`config.mk`:
```
export PLATFORM = ihp-sg13g2
export DESIGN_NAME = fwd_hazard_unit_flat
export DESIGN_NICKNAME = d
export VERILOG_FILES = /design/src/rtl/fwd_hazard_unit_pkg.sv /design/src/rtl/fwd_hazard_unit_if.sv /design/src/rtl/fwd_hazard_unit_fwd_match_prio.sv /design/src/rtl/fwd_hazard_unit.sv /design/src/flat_wrapper.sv
export SDC_FILE = /design/constraint.sdc
export NUM_CORES = 1
export LEC_CHECK = 0
export BUFFER_PORTS_ARGS = -buffer_cell sg13g2_buf_2
export CORE_ASPECT_RATIO = 0.75
export CORE_UTILIZATION = 50
export CTS_CLUSTER_DIAMETER = 100
export DETAILED_ROUTE_END_ITERATION = 8
export PLACE_DENSITY_LB_ADDON = 0.12
export SLEW_MARGIN = 40
export SYNTH_ARGS = -nofsm -noshare
export SYNTH_HDL_FRONTEND = slang
export SYNTH_HIERARCHICAL = 1
export SYNTH_SLANG_ARGS = --single-unit
```
`constraint.sdc`:
```
create_clock -name clk -period 1.26 [get_ports clk]
set_input_delay 0.189 -clock clk [delete_from_list [all_inputs] [get_ports clk]]
set_output_delay 0.189 -clock clk [all_outputs]
set_load 0.01 [all_outputs]
```
`src/rtl/fwd_hazard_unit_pkg.sv`:
```
// ---------------------------------------------------------------------------
// fwd_hazard_unit_pkg
// Shared types and helpers for the forwarding / load-use hazard unit.
//   fwd_tag_t       : one in-flight destination tag {valid, reg_write,
//                     mem_read, rd}. rd is stored zero-extended to
//                     FWD_RD_MAX_W bits, so REG_ADDR_W may be at most 8.
//   FWD_SEL_REGFILE : forward select value meaning "read the register file".
//   fwd_sel_width() : width of one forward select for N forwarding stages.
// ---------------------------------------------------------------------------
package fwd_hazard_unit_pkg;

    localparam int FWD_RD_MAX_W    = 8;
    localparam int FWD_SEL_REGFILE = 0;

    typedef struct packed {
        logic                    valid;
        logic                    reg_write;
        logic                    mem_read;
        logic [FWD_RD_MAX_W-1:0] rd;
    } fwd_tag_t;

    // Enough bits to encode 0 (regfile) plus stages 1..num_stages.
    function automatic int fwd_sel_width(input int num_stages);
        return (num_stages < 1) ? 1 : $clog2(num_stages + 1);
    endfunction

endpackage

```
`src/rtl/fwd_hazard_unit_if.sv`:
```
// ---------------------------------------------------------------------------
// fwd_hazard_unit_if
// Bundle between the decode/execute stages and the hazard unit.
//   master : pipeline side; drives pipe_advance, flush, the ID-stage
//            instruction fields and the EX-stage source indices, and
//            receives fwd_sel, load_use_stall and stall_cnt.
//   slave  : hazard unit side (the reverse directions).
// Source vectors pack operand 0 in the least significant slice.
// ---------------------------------------------------------------------------
interface fwd_hazard_unit_if
    import fwd_hazard_unit_pkg::*;
#(
    parameter int NUM_FWD_STAGES = 2,
    parameter int NUM_SRC        = 2,
    parameter int REG_ADDR_W     = 5,
    parameter int CNT_W          = 16,
    parameter int SEL_W          = fwd_sel_width(NUM_FWD_STAGES)
);

    logic                          pipe_advance;
    logic                          flush;
    logic                          id_valid;
    logic [REG_ADDR_W-1:0]         id_rd;
    logic                          id_reg_write;
    logic                          id_mem_read;
    logic [NUM_SRC*REG_ADDR_W-1:0] id_rs;
    logic [NUM_SRC-1:0]            id_rs_used;
    logic [NUM_SRC*REG_ADDR_W-1:0] ex_rs;
    logic [NUM_SRC*SEL_W-1:0]      fwd_sel;
    logic                          load_use_stall;
    logic [CNT_W-1:0]              stall_cnt;

    modport master (
        output pipe_advance, flush, id_valid, id_rd, id_reg_write,
               id_mem_read, id_rs, id_rs_used, ex_rs,
        input  fwd_sel, load_use_stall, stall_cnt
    );

    modport slave (
        input  pipe_advance, flush, id_valid, id_rd, id_reg_write,
               id_mem_read, id_rs, id_rs_used, ex_rs,
        output fwd_sel, load_use_stall, stall_cnt
    );

endinterface

```
`src/rtl/fwd_hazard_unit_fwd_match_prio.sv`:
```
// ---------------------------------------------------------------------------
// fwd_match_prio
// Priority encoder for one EX-stage source operand. Compares rs_i against
// the post-EX tags (stage 1 = EX/MEM, stage 2 = MEM/WB, ...) and returns
// the nearest stage holding a live write to that register, or 0 when the
// operand must come from the register file.
//   tags_i : tags for stages 1..NUM_FWD_STAGES
//   rs_i   : source register index, zero-extended to FWD_RD_MAX_W
//   sel_o  : 0 = regfile, k = forward from stage k
// ---------------------------------------------------------------------------
module fwd_match_prio
    import fwd_hazard_unit_pkg::*;
#(
    parameter int NUM_FWD_STAGES = 2,
    parameter int SEL_W          = fwd_sel_width(NUM_FWD_STAGES)
) (
    input  fwd_tag_t [NUM_FWD_STAGES:1] tags_i,
    input  logic [FWD_RD_MAX_W-1:0]     rs_i,
    output logic [SEL_W-1:0]            sel_o
);

    logic [NUM_FWD_STAGES:1] hit;
    logic                    unused_mem_read;

    // A stage can forward only if it really writes a non-zero register;
    // x0 is hardwired to zero and must never be bypassed.
    always_comb begin
        hit = '0;
        for (int k = 1; k <= NUM_FWD_STAGES; k++) begin
            hit[k] = tags_i[k].valid && tags_i[k].reg_write &&
                     (tags_i[k].rd != '0) && (tags_i[k].rd == rs_i);
        end
    end

    // Scan from the oldest stage down so the youngest matching writer
    // (smallest k) overrides any older one.
    always_comb begin
        sel_o = SEL_W'(FWD_SEL_REGFILE);
        for (int k = NUM_FWD_STAGES; k >= 1; k--) begin
            if (hit[k]) begin
                sel_o = SEL_W'(k);
            end
        end
    end

    // The load flag plays no part in forwarding once past EX.
    always_comb begin
        unused_mem_read = 1'b0;
        for (int k = 1; k <= NUM_FWD_STAGES; k++) begin
            unused_mem_read = unused_mem_read ^ tags_i[k].mem_read;
        end
    end

endmodule

```
`src/rtl/fwd_hazard_unit.sv`:
```
// ---------------------------------------------------------------------------
// fwd_hazard_unit
// Tracks in-flight destination registers in a tag pipeline that mirrors
// EX (tag[0]) and the post-EX stages (tag[1..NUM_FWD_STAGES]). From it
// produces per-operand forward selects for the EX instruction and the
// load-use stall for the ID instruction, plus a saturating count of
// load-use stall cycles.
//   clk   : rising-edge clock
//   reset : asynchronous, active-high; clears all tags and the counter
//   bus   : fwd_hazard_unit_if slave port (pipeline control, ID/EX fields,
//           fwd_sel, load_use_stall, stall_cnt)
// REG_ADDR_W must not exceed FWD_RD_MAX_W (8).
// ---------------------------------------------------------------------------
module fwd_hazard_unit
    import fwd_hazard_unit_pkg::*;
#(
    parameter int NUM_FWD_STAGES = 2,
    parameter int NUM_SRC        = 2,
    parameter int REG_ADDR_W     = 5,
    parameter int CNT_W          = 16,
    parameter int SEL_W          = fwd_sel_width(NUM_FWD_STAGES)
) (
    input  logic             clk,
    input  logic             reset,
    fwd_hazard_unit_if.slave bus
);

    fwd_tag_t [NUM_FWD_STAGES:0] tag_q;
    fwd_tag_t [NUM_FWD_STAGES:0] tag_d;
    logic [CNT_W-1:0]            cnt_q;
    logic [CNT_W-1:0]            cnt_d;
    logic [NUM_SRC-1:0]          src_hit;
    logic                        load_use;
    logic [NUM_SRC*SEL_W-1:0]    sel_vec;

    // Load-use: the EX instruction is a load whose result is not ready
    // until after MEM, and a used ID operand names its (non-x0) target.
    // A flushed ID instruction is being killed anyway, so it never stalls.
    always_comb begin
        src_hit = '0;
        for (int s = 0; s < NUM_SRC; s++) begin
            src_hit[s] = bus.id_rs_used[s] &&
                (FWD_RD_MAX_W'(bus.id_rs[s*REG_ADDR_W +: REG_ADDR_W]) == tag_q[0].rd);
        end
        load_use = bus.id_valid && !bus.flush && tag_q[0].valid &&
                   tag_q[0].mem_read && (tag_q[0].rd != '0) && (|src_hit);
    end

    // Next-state of the tag pipeline and the stall counter. A global hold
    // freezes everything, flush included. On advance the tags shift by one
    // stage and EX receives either a bubble (flush or stall) or the ID
    // instruction's destination information.
    always_comb begin
        tag_d = tag_q;
        cnt_d = cnt_q;
        if (bus.pipe_advance) begin
            for (int k = 1; k <= NUM_FWD_STAGES; k++) begin
                tag_d[k] = tag_q[k-1];
            end
            if (bus.flush || load_use) begin
                tag_d[0] = '0;
            end else begin
                tag_d[0].valid     = bus.id_valid;
                tag_d[0].reg_write = bus.id_reg_write;
                tag_d[0].mem_read  = bus.id_mem_read;
                tag_d[0].rd        = FWD_RD_MAX_W'(bus.id_rd);
            end
            if (load_use && (cnt_q != '1)) begin
                cnt_d = cnt_q + CNT_W'(1);
            end
        end
    end

    // State registers; reset empties the pipeline so forwards and stalls
    // drop out immediately rather than at the next edge.
    always_ff @(posedge clk or posedge reset) begin
        if (reset) begin
            tag_q <= '0;
            cnt_q <= '0;
        end else begin
            tag_q <= tag_d;
            cnt_q <= cnt_d;
        end
    end

    // One priority encoder per EX source operand.
    for (genvar s = 0; s < NUM_SRC; s++) begin : g_src
        fwd_match_prio #(
            .NUM_FWD_STAGES(NUM_FWD_STAGES),
            .SEL_W         (SEL_W)
        ) u_prio (
            .tags_i(tag_q[NUM_FWD_STAGES:1]),
            .rs_i  (FWD_RD_MAX_W'(bus.ex_rs[s*REG_ADDR_W +: REG_ADDR_W])),
            .sel_o (sel_vec[s*SEL_W +: SEL_W])
        );
    end

    assign bus.fwd_sel        = sel_vec;
    assign bus.load_use_stall = load_use;
    assign bus.stall_cnt      = cnt_q;

endmodule

```
`src/flat_wrapper.sv`:
```
// flat-port wrapper written by rule: the top's interface ports become plain ports
module fwd_hazard_unit_flat import fwd_hazard_unit_pkg::*;
#(
    parameter int NUM_FWD_STAGES = 2,
    parameter int NUM_SRC        = 2,
    parameter int REG_ADDR_W     = 5,
    parameter int CNT_W          = 16,
    parameter int SEL_W          = fwd_sel_width(NUM_FWD_STAGES)
)
  (clk, reset, bus_pipe_advance, bus_flush, bus_id_valid, bus_id_rd, bus_id_reg_write, bus_id_mem_read, bus_id_rs, bus_id_rs_used, bus_ex_rs, bus_fwd_sel, bus_load_use_stall, bus_stall_cnt);
  fwd_hazard_unit_if #(.NUM_FWD_STAGES(NUM_FWD_STAGES), .NUM_SRC(NUM_SRC), .REG_ADDR_W(REG_ADDR_W), .CNT_W(CNT_W), .SEL_W(SEL_W)) bus_i ();
  input  logic clk;
  input  logic reset;
  input wire logic [$bits(bus_i.pipe_advance)-1:0] bus_pipe_advance;
  input wire logic [$bits(bus_i.flush)-1:0] bus_flush;
  input wire logic [$bits(bus_i.id_valid)-1:0] bus_id_valid;
  input wire logic [$bits(bus_i.id_rd)-1:0] bus_id_rd;
  input wire logic [$bits(bus_i.id_reg_write)-1:0] bus_id_reg_write;
  input wire logic [$bits(bus_i.id_mem_read)-1:0] bus_id_mem_read;
  input wire logic [$bits(bus_i.id_rs)-1:0] bus_id_rs;
  input wire logic [$bits(bus_i.id_rs_used)-1:0] bus_id_rs_used;
  input wire logic [$bits(bus_i.ex_rs)-1:0] bus_ex_rs;
  output wire logic [$bits(bus_i.fwd_sel)-1:0] bus_fwd_sel;
  output wire logic [$bits(bus_i.load_use_stall)-1:0] bus_load_use_stall;
  output wire logic [$bits(bus_i.stall_cnt)-1:0] bus_stall_cnt;
  assign bus_i.pipe_advance = bus_pipe_advance;
  assign bus_i.flush = bus_flush;
  assign bus_i.id_valid = bus_id_valid;
  assign bus_i.id_rd = bus_id_rd;
  assign bus_i.id_reg_write = bus_id_reg_write;
  assign bus_i.id_mem_read = bus_id_mem_read;
  assign bus_i.id_rs = bus_id_rs;
  assign bus_i.id_rs_used = bus_id_rs_used;
  assign bus_i.ex_rs = bus_ex_rs;
  assign bus_fwd_sel = bus_i.fwd_sel;
  assign bus_load_use_stall = bus_i.load_use_stall;
  assign bus_stall_cnt = bus_i.stall_cnt;
  fwd_hazard_unit #(.NUM_FWD_STAGES(NUM_FWD_STAGES), .NUM_SRC(NUM_SRC), .REG_ADDR_W(REG_ADDR_W), .CNT_W(CNT_W), .SEL_W(SEL_W)) u_core (.clk(clk), .reset(reset), .bus(bus_i));
endmodule
```
# Yosys cells after proc, flatten, opt, wreduce, memory -nomap -nowiden
# Index checks and enable logic that the tools add are counted.
dict set report totals {
  register_bits 47
  latch_bits 0
  ram_bits 0
  mem_bits_ro 0
  input_bits 34
  memories 0
}
dict set report op_classes {
  addsub 1
  multipliers 0
  div 0
  order_cmp 0
  eq_ne 7
  n_shift 0
  n_mux 5
  bitwise_logic 0
  n_reduce_logical 23
}
# op count
set ops {}
lappend ops {{8-bit by 5-bit == test with 1-bit output} 4}
lappend ops {{8-bit nonzero test} 3}
lappend ops {{16-bit by 1-bit adder with 16-bit output (second input constant)} 1}
lappend ops {{5-bit by 8-bit == test with 1-bit output} 2}
lappend ops {{1-bit logical AND} 16}
lappend ops {{16-bit != test (second input constant)} 1}
lappend ops {{11-bit two-way mux} 1}
lappend ops {{2-bit two-way mux} 4}
lappend ops {{2-bit AND reduction} 1}
lappend ops {{2-bit OR reduction} 1}
lappend ops {{1-bit zero test} 1}
lappend ops {{1-bit logical OR} 1}

# Longest topological paths before layout
# Gate-level depths: netlist (run 1).
dict set report depth {
  depth_word 8
  ltp_mapped 7
  mapped_depth_nobuf 5
}

# Modules after synthesis
# The synthesis (run 1) kept the hierarchy.
# module n_inst cells_per_inst area_each_um2 seq_area_each_um2
set modules_own_cells {}
lappend modules_own_cells {fwd_hazard_unit 1 169 3425.5 1959.6}
lappend modules_own_cells {fwd_match_prio 2 32 401.0 0.0}

# Worst setup path after synthesis (run 1)
# Ideal clock, no wire load.
dict set report synth_path {
  path_type {register -> register}
  startpoint {reg u_core.cnt_q[4], in the netlist u_core/bus.stall_cnt[4]}
  endpoint {reg u_core.cnt_q[14], in the netlist u_core/bus.stall_cnt[14]}
  arrival_time_ns 1.112
  required_time_ns 1.138
  path_slack_ns 0.025
  path_stages_with_launch 7
  path_buffers 1
  period_less_slack_ns 1.235
  path_cell_list {dfrbpq_1 -> nand4_1 -> or2_1 -> or4_1 -> buf_4 -> nor4_2 -> mux2_1}
}
dict set report synth_via {
  elab_chain_len 3
}
# element line
set synth_lines {}
lappend synth_lines {{from (decl)} fwd_hazard_unit.sv:30} ;# logic [CNT_W-1:0] cnt_q;
lappend synth_lines {{from (signal assigned)} fwd_hazard_unit.sv:82} ;# cnt_q <= cnt_d;
lappend synth_lines {{branches (longest 3 deep; another with 16-bit by 1-bit adder with 16-bit output)} -}
# Several ways; the timed one is not identified.
# A chain may end at the register's enable or synchronous reset.

# Worst setup path in the final report (run 1)
dict set report layout_path {
  startpoint {reg u_core.cnt_q[5], in the netlist u_core/bus.stall_cnt[5]}
  endpoint {reg u_core.cnt_q[12], in the netlist u_core/bus.stall_cnt[12]}
}
# The elaborated chain is that of the path after synthesis.

==> metrics.cfg, run 1 <==
[global_route]
grt_pass1_vias = 2203
grt_max_degree = 9
overflow = 0
gr-usage-all-layers_pct = 7.71
grt_pass1_wl_mm = 13.5
antenna_found_initial = 0

[placed_design]
place_ws_ps = -39.5
dp_cells = 357
portBuffers = 54
place_hpwl_mm = 6.65
routabilityCongestion = 0.488

[timing]
drv_fanout = 0
hold_slack_ps = 134
fin_crit_sh_pct = 108
slew_violations = 0
min_period_ps = 1360
fmax_ghz = 0.735
hold_viol = 0
worst_slew_pin_slew_ps = 223
finClkSkew_ps = 6.55
setup_viol = 17
setup_ws_ps = -101
rsz0062_at_grt = yes
slew_headroom_pct = 91.1

[drt]
first_pass_iters = 4
route.detailed.drc = 0
first_iter_violations = 127
ant_nets = 0
dr_wl_metal3_mm = 4.29
wl_metal4_um = 143
dr_total_vias = 2082
wl_mm = 9.05
avgRoutedWirePerCell_um = 23.1
drt-metal2-wl_mm = 4.61
viasPerCell = 5.31

[clocking]
clk_pin_slew_ps = 40
cts_num_sinks = 38
clock_latency_ps = 230
cts_buffer_depth = 2
cts_buffers = 9
cts_tree = done
ctsHtreeMaxLevel = 3
cts_hold_buffers = 0
cts-root-buf = buf_4

[logic_synthesis]
syn_inst = 229
ys_warn_count = 6
synth_area_um2 = 4090
synth.avg_cell_area_um2 = 17.9

[worst_setup_path]
startpoint_type = register
cpLargestDelayFamily = simple AND/OR/NAND/NOR gates
worstSetupEndpointType = register
crit_fanout = 5
reg2reg_depth = 7
crit_type = register to register
r2r_setup_slack_ps = -100
required_ps = 1360
worstPathArrival_ps = 1460
cp_slowest_cell = or4_1
max_stage_delay_ps = 260
crit_buf_inv = 2
cp_cell_sequence = nand4_1 > buf_2 > or2_1 > or4_1 > buf_4 > nor4_2 > xor2_1
regToRegEndpoint = u_core/bus.stall_cnt[12]
r2r_start = u_core/bus.stall_cnt[5]

[worst_hold_path]
hold_path.class = input pin to register
min_from = bus_id_mem_read
worstHoldEndpoint = u_core/tag_q[8]
holdPathStages = 3

[power_and_ir_drop]
ir_drop_mv = 3.96
cellLeakagePower_uw = 0.162
power_density_nw_per_um2 = 461
total_power_uw = 2670

[final_layout]
final_util_pct = 73.6
multi_input_area_um2 = 2280
stdcell_count = 392
drive_gt1_share_pct = 27.8
n_fill_cell = 370
fin_nets = 426
area_growth_pct = 41.6
regArea_um2 = 1870
diodes = 0

[die]
die_x_um = 139
start_util_pct = 52.0
taps = 0
dieArea_um2 = 15800
rows = 20
core-area_um2 = 7870
ios = 55
fp.dieH_um = 113

[status]
status = finished with violations
violations = setup timing

[run]
cap_viol_max_count = 0

-- report_power, final --
part,internal [uW],switching (uW)
sequential,1720,63.7
combinational,197,158
clock,266,272
-- final cells by class --
class	count	area share [%]
Clock inverter	2	0.188
Multi-Input combinational cell	175	39.3
Timing Repair Buffer	121	20.3
Clock buffer	9	2.25
Tie cell	40	5.01
Inverter	7	0.657
Sequential cell	38	32.3
-- sequential cells by signal (all words and copies together) (netlist names) --
register              flops
u_core/bus.stall_cnt     16
u_core/tag_q             22
-- worst register-to-register path, stage by stage, from the launching register on --
cell	delay (ps)
dfrbpq_1	200
nand4_1	140
buf_2	120
or2_1	130
or4_1	260
buf_4	120
nor4_2	140
xor2_1	130
-- stage by stage --
step | instance area (um2) | setup TNS (ps)
2_1_floorplan | 4380 | 0
3_3_place_gp | 5140 | -50.1
3_5_place_dp | 5140 | -376
4_1_cts | 5470 | -407
5_1_grt | 5800 | -2590
6_report | 5800 | -1030
-- worst max path at each step --
stage | from | to | slack (ps) | cells past startpoint
floorplan | u_core/bus.stall_cnt[4] | u_core/bus.stall_cnt[14] | 30 | 6
global placement | bus_id_rs[1] | u_core/bus.stall_cnt[6] | -20 | 8
global route | u_core/tag_q[14] | bus_fwd_sel[3] | -210 | 6
finish | u_core/bus.stall_cnt[5] | u_core/bus.stall_cnt[12] | -100 | 7
detailed placement | bus_id_rs[6] | u_core/bus.stall_cnt[7] | -40 | 8
CTS | u_core/tag_q[14] | bus_fwd_sel[1] | -120 | 6
-- what timing repair did --
item,in CTS,in global routing
cloned,0,0
setup endpoints to repair,21,28
resized for setup,17,21
setup buffers,7,17
pin swaps,18,26
-- cell usage in the layout, fill, tap and decap left out --
| cell | instances |
|---|---|
| buf_2 | 60 |
| buf_1 | 50 |
| tielo | 40 |
| dfrbpq_1 | 32 |
| xor2_1 | 31 |
| nand2_1 | 22 |
| xnor2_1 | 20 |
| mux2_1 | 16 |
| nor4_2 | 14 |
| buf_4 | 13 |
| nand4_1 | 11 |
| inv_1 | 9 |
| o21ai_1 | 9 |
| nor3_2 | 7 |
| nor4_1 | 6 |
| nand2b_1 | 6 |
| dfrbpq_2 | 6 |
| nand3_1 | 5 |
| buf_8 | 5 |
| and2_1 | 4 |
| or2_1 | 4 |
| nor3_1 | 4 |
| a21o_1 | 3 |
| nor2b_1 | 2 |
| a21oi_1 | 2 |
| and4_1 | 2 |
| a221oi_1 | 2 |
| buf_16 | 2 |
| a22oi_1 | 1 |
| or4_1 | 1 |
| or3_2 | 1 |
| and3_1 | 1 |
| nor2_2 | 1 |
-- routing by layer --
metal | up-vias | global-route usage, % | part of all wire [%]
Metal1 | 1123 | - | -
Metal3 | 36 | 13.7 | 47
Metal5 | - | 0 | 0
Metal4 | 0 | 0 | 1.6
Metal2 | 923 | 17.7 | 51
Note: power is estimated with default switching activity, not from simulation.
==> run 2: changes to the inputs <==
--- a/config.mk
+++ b/config.mk
@@ -7,6 +7,7 @@
 export LEC_CHECK = 0
 export BUFFER_PORTS_ARGS = -buffer_cell sg13g2_buf_2
 export CORE_ASPECT_RATIO = 0.75
+export CORE_MARGIN = 18
 export CORE_UTILIZATION = 50
 export CTS_CLUSTER_DIAMETER = 100
 export DETAILED_ROUTE_END_ITERATION = 8
==> run 2 against run 1 <==
Compared with the run above: the flow still finishes with violations (setup timing); setup slack better by 41 ps; clock power hardly changed; count of clock-buffer cells in the layout stayed put; cell area is 2.5% lower; register-to-register slack better by 90 ps; flip-flop and latch count stayed put; total power hardly changed; combinational power is 4% lower; clock skew is 1.2 ps lower; utilization is 1.8 points lower; critical path type is now register to output port; critical endpoint is now bus_load_use_stall; largest cell class unchanged.
==> metrics.cfg, run 2 (same netlist as run 1, synthesis figures left out) <==
[power_and_ir_drop]
power_density_nw_per_um2 = 473
cellLeakagePower_uw = 0.168
ir_drop_mv = 4.98

[timing]
min_period_ps = 1320
slew_violations = 0
worst_slew_pin_slew_ps = 224
setup_ws_ps = -60.6
setup_viol = 5
drv_fanout = 0
slew_headroom_pct = 91.0
fmax_ghz = 0.757
rsz0062_at_grt = yes
hold_viol = 0
finClkSkew_ps = 5.34
fin_crit_sh_pct = 105

[clocking]
cts_num_sinks = 38
cts-root-buf = buf_4
clk_pin_slew_ps = 40
cts_buffer_depth = 2
cts_buffers = 9
clock_latency_ps = 220
ctsHtreeMaxLevel = 3
cts_tree = done

[global_route]
grt_pass1_wl_mm = 13.5
grt_busiest_layer = Metal2
grt_max_degree = 9
grt_use_metal2_pct = 17.4
overflow = 0
antenna_found_initial = 0
grt_use_metal4_pct = 0
grt_pass1_vias = 2229
use_metal3_pct = 13.4
gr-usage-all-layers_pct = 7.56

[drt]
route.detailed.drc = 0
first_pass_iters = 4
first_iter_violations = 63
dr_total_vias = 2017
avgRoutedWirePerCell_um = 23.0
drt-metal2-wl_mm = 4.51
wl_metal4_um = 29
dr_wl_metal3_mm = 4.25
ant_nets = 0
viasPerCell = 5.28
wl_mm = 8.79

[die]
taps = 0
dieArea_um2 = 16100
rows = 20
core-area_um2 = 7870
ios = 55
start_util_pct = 52.0
die_x_um = 140
fp.dieH_um = 114

[worst_setup_path]
required_ps = 1070
r2r_setup_slack_ps = -10
worstSetupEndpointType = output port
crit_type = register to output port
worstPathArrival_ps = 1130
crit_fanout = 3
startpoint_type = register

[placed_design]
routabilityCongestion = 0.474
place_hpwl_mm = 6.63
dp_cells = 353
portBuffers = 54
placedInstanceArea_um2 = 5120

[final_layout]
final_util_pct = 71.8
largest_register_ffs = 22
final_cell_mix = buf_2 (59), buf_1 (42), tielo (40), xor2_1 (31), dfrbpq_1 (25)
finish.instance_area_um2 = 5650
regMostFlops = u_core/tag_q
fin_nets = 416
diodes = 0
final_common_cell = buf_2
area_growth_pct = 38.1
stdcell_count = 382
drive_gt1_share_pct = 28.5

[worst_hold_path]
hold_path.class = input pin to register

[status]
violations = setup timing
status = finished with violations

[run]
cap_viol_max_count = 0

## run 2: worst paths after layout
| path | from | end | depth (start not counted) |
|---|---|---|---|
| setup / recovery | u_core/tag_q[4] | bus_load_use_stall | 7 |
| hold / removal | bus_id_rd[0] | u_core/tag_q[0] | 3 |
| setup reg to reg | u_core/bus.stall_cnt[6] | u_core/bus.stall_cnt[10] | 6 |
| hold reg to reg | u_core/bus.stall_cnt[12] | u_core/bus.stall_cnt[12] | 1 |
| max in group asynchronous | reset | u_core/tag_q[23] | 4 |
| min in group asynchronous | reset | u_core/bus.stall_cnt[2] | 2 |
## run 2: through the flow
stage	setup WS (ps)	hold slack [ps]	power, uW	TNS [ps]
2_1_floorplan	25.4	267	1970	0
3_3_place_gp	-36.6	278	2080	-86.3
3_5_place_dp	-63.8	280	2090	-221
4_1_cts	-68.3	139	2650	-255
5_1_grt	-152	132	2770	-851
6_report	-60.6	148	2670	-168
## run 2: where the power goes
part / internal [uW] / switching (uW) / total [uW]
logic: 190 / 152 / 342
registers: 1720 / 68.9 / 1790
clock network: 266 / 273 / 539
## run 2: critical path: stages, from the launching register on
cell and delay [ps]:
dfrbpq_2 210, xor2_1 110, nor4_2 150, a22oi_1 100, buf_4 100, buf_2 90
nor2_2 70, buf_2 90
## run 2: per-layer routing
| layer | vias up | share of wire [%] |
|---|---|---|
| Metal4 | 0 | 0.33 |
| Metal1 | 1107 | - |
| Metal3 | 12 | 48 |
| Metal2 | 898 | 51 |
| Metal5 | - | 0 |
## run 2: layout make-up
cell class,instances,area (um2)
Tie cell,40,290
Fill cell,389,2220
Multi-Input combinational cell,175,2250
Sequential cell,38,1890
Timing Repair Buffer,111,1050
Clock inverter,2,10.9
Clock buffer,9,131
Inverter,7,38.1
## run 2: repair_timing
item,in CTS,in global routing
pin swaps,16,19
resized for setup,24,18
endpoints found under the setup margin,11,20
hold endpoints to repair,0,0
setup buffers,10,8
hold buffers,0,0
==> run 3: changes to the inputs <==
--- a/config.mk
+++ b/config.mk
@@ -5,7 +5,7 @@
 export SDC_FILE = /design/constraint.sdc
 export NUM_CORES = 1
 export LEC_CHECK = 0
-export BUFFER_PORTS_ARGS = -buffer_cell sg13g2_buf_2
+export BUFFER_PORTS_ARGS = -buffer_cell sg13g2_buf_4
 export CORE_ASPECT_RATIO = 0.75
 export CORE_MARGIN = 18
 export CORE_UTILIZATION = 50
==> run 3 against run 2 <==
Compared with the run above: the run still ends with setup timing unresolved; non-clock buffer count unchanged; routed wire length up 2.9%; global-route usage is 0.43 points higher; final cell count unchanged; count of clock-buffer cells in the layout is the same; critical endpoint is now bus_fwd_sel[3]; largest cell class unchanged; largest power group unchanged.
==> metrics.cfg, run 3 (same netlist as run 1, synthesis figures left out) <==
[global_route]
grt_pass1_wl_mm = 14.2
grt_pass1_vias = 2133
overflow = 0
antenna_found_initial = 0
gr-usage-all-layers_pct = 7.99
grt_max_degree = 9

[worst_setup_path]
startpoint_type = register
r2r_start = u_core/bus.stall_cnt[3]
r2r_setup_slack_ps = -10
required_ps = 1070
reg2reg_depth = 6
worstPathArrival_ps = 1150
crit_start = u_core/tag_q[14]
crit_fanout = 4
worstSetupEndpointType = output port
regToRegEndpoint = u_core/bus.stall_cnt[14]
crit_type = register to output port

[drt]
ant_nets = 0
drt-metal2-wl_mm = 4.76
dr_total_vias = 1978
wl_mm = 9.05
route.detailed.drc = 0
top_layer = Metal5
avgRoutedWirePerCell_um = 23.7
wl_metal4_um = 234
viasPerCell = 5.18
first_pass_iters = 4
dr_wl_metal3_mm = 4.05
first_iter_violations = 87

[final_layout]
fin_nets = 416
final_common_cell = buf_4
area_growth_pct = 46.2
diodes = 0
drive_gt1_share_pct = 29.1
final_util_pct = 76.0
n_fill_cell = 334
regMostFlops = u_core/tag_q
final_cell_mix = buf_4 (67), buf_1 (42), tielo (40), xor2_1 (31), dfrbpq_1 (27)
largest_register_ffs = 22

[clocking]
clock_latency_ps = 220
cts_num_sinks = 38
cts_buffer_depth = 2
clk_pin_slew_ps = 40
ctsHtreeMaxLevel = 3
cts_hold_buffers = 0
cts_tree = done
cts_buffers = 9
cts-root-buf = buf_4

[worst_hold_path]
min_from = bus_id_rd[0]
worstHoldEndpoint = u_core/tag_q[0]
hold_path.class = input pin to register
holdPathStages = 3

[timing]
worst_slew_pin_slew_ps = 224
hold_viol = 0
rsz0062_at_grt = yes
slew_headroom_pct = 91.1
finClkSkew_ps = 5.08
drv_fanout = 0
fin_crit_sh_pct = 106
setup_viol = 7
min_period_ps = 1330
tns_ps = -294
slew_violations = 0
setup_ws_ps = -74.6
fmax_ghz = 0.749

[die]
taps = 0
start_util_pct = 52.0
rows = 20
dieArea_um2 = 16100
core-area_um2 = 7870
die_x_um = 140
ios = 55
fp.dieH_um = 114

[status]
violations = setup timing
status = finished with violations

[placed_design]
portBuffers = 54
routabilityCongestion = 0.476
place_hpwl_mm = 6.95

[power_and_ir_drop]
cellLeakagePower_uw = 0.161
ir_drop_mv = 8.84
power_density_nw_per_um2 = 451

[run]
cap_viol_max_count = 0

-- run 3: changes by cell type in the layout (fill, tap and decap cells not counted), moves of 2 or more --
| cell | previous run | this run |
|---|---|---|
| nor4_2 | 15 | 17 |
| buf_4 | 12 | 67 |
| buf_2 | 59 | 4 |
| dfrbpq_1 | 25 | 27 |
| nor4_1 | 5 | 3 |
| dfrbpq_2 | 13 | 11 |
-- run 3: final cells by class --
cell class | count | area, um2 | area share [%]
Tie cell | 40 | 290 | 4.85
Clock buffer | 9 | 131 | 2.18
Sequential cell | 38 | 1880 | 31.4
Timing Repair Buffer | 111 | 1350 | 22.5
Multi-Input combinational cell | 175 | 2280 | 38.2
Inverter | 7 | 38.1 | 0.637
Clock inverter | 2 | 10.9 | 0.182
-- run 3: what timing repair did --
item | 4_1_cts | 5_1_grt
setup buffers | 7 | 5
gates cloned | 0 | 0
gates resized for setup | 22 | 17
pin swaps | 19 | 28
endpoints found under the setup margin | 15 | 29
-- run 3: through the flow --
stage	hold slack (ps)	std cells	setup slack, ps	cell area [um2]	total power [uW]
floorplan	267	268	25.4	4380	1970
global placement	285	359	-32.7	5480	2110
detailed placement	290	359	-49.5	5480	2120
CTS	127	377	-90.4	5840	2680
global route	126	382	-165	5980	2790
finish	139	382	-74.6	5980	2700
-- run 3: worst max path at each step --
stage	end	slack [ps]
floorplan	u_core/bus.stall_cnt[14]	30
global placement	u_core/bus.stall_cnt[12]	-30
global route	bus_fwd_sel[1]	-160
finish	bus_fwd_sel[3]	-70
CTS	bus_load_use_stall	-90
detailed placement	u_core/bus.stall_cnt[12]	-50
-- run 3: worst max-delay path, stage by stage, from the launching register on --
cell and delay, ps:
dfrbpq_2 200, buf_4 90, nor4_2 140, a21oi_2 100, or2_1 120, a221oi_1 140
buf_4 130
-- run 3: report_power, final --
group          internal, uW  switching, uW
clock network           267            273
logic                   212            162
registers              1720           62.5
total                  2200            497
-- run 3: per-layer routing --
metal   up-vias  GRT usage [%]
Metal1     1112              -
Metal2      827           20.3
Metal3       37           12.5
Metal4        2          0.243
Metal5        -              0
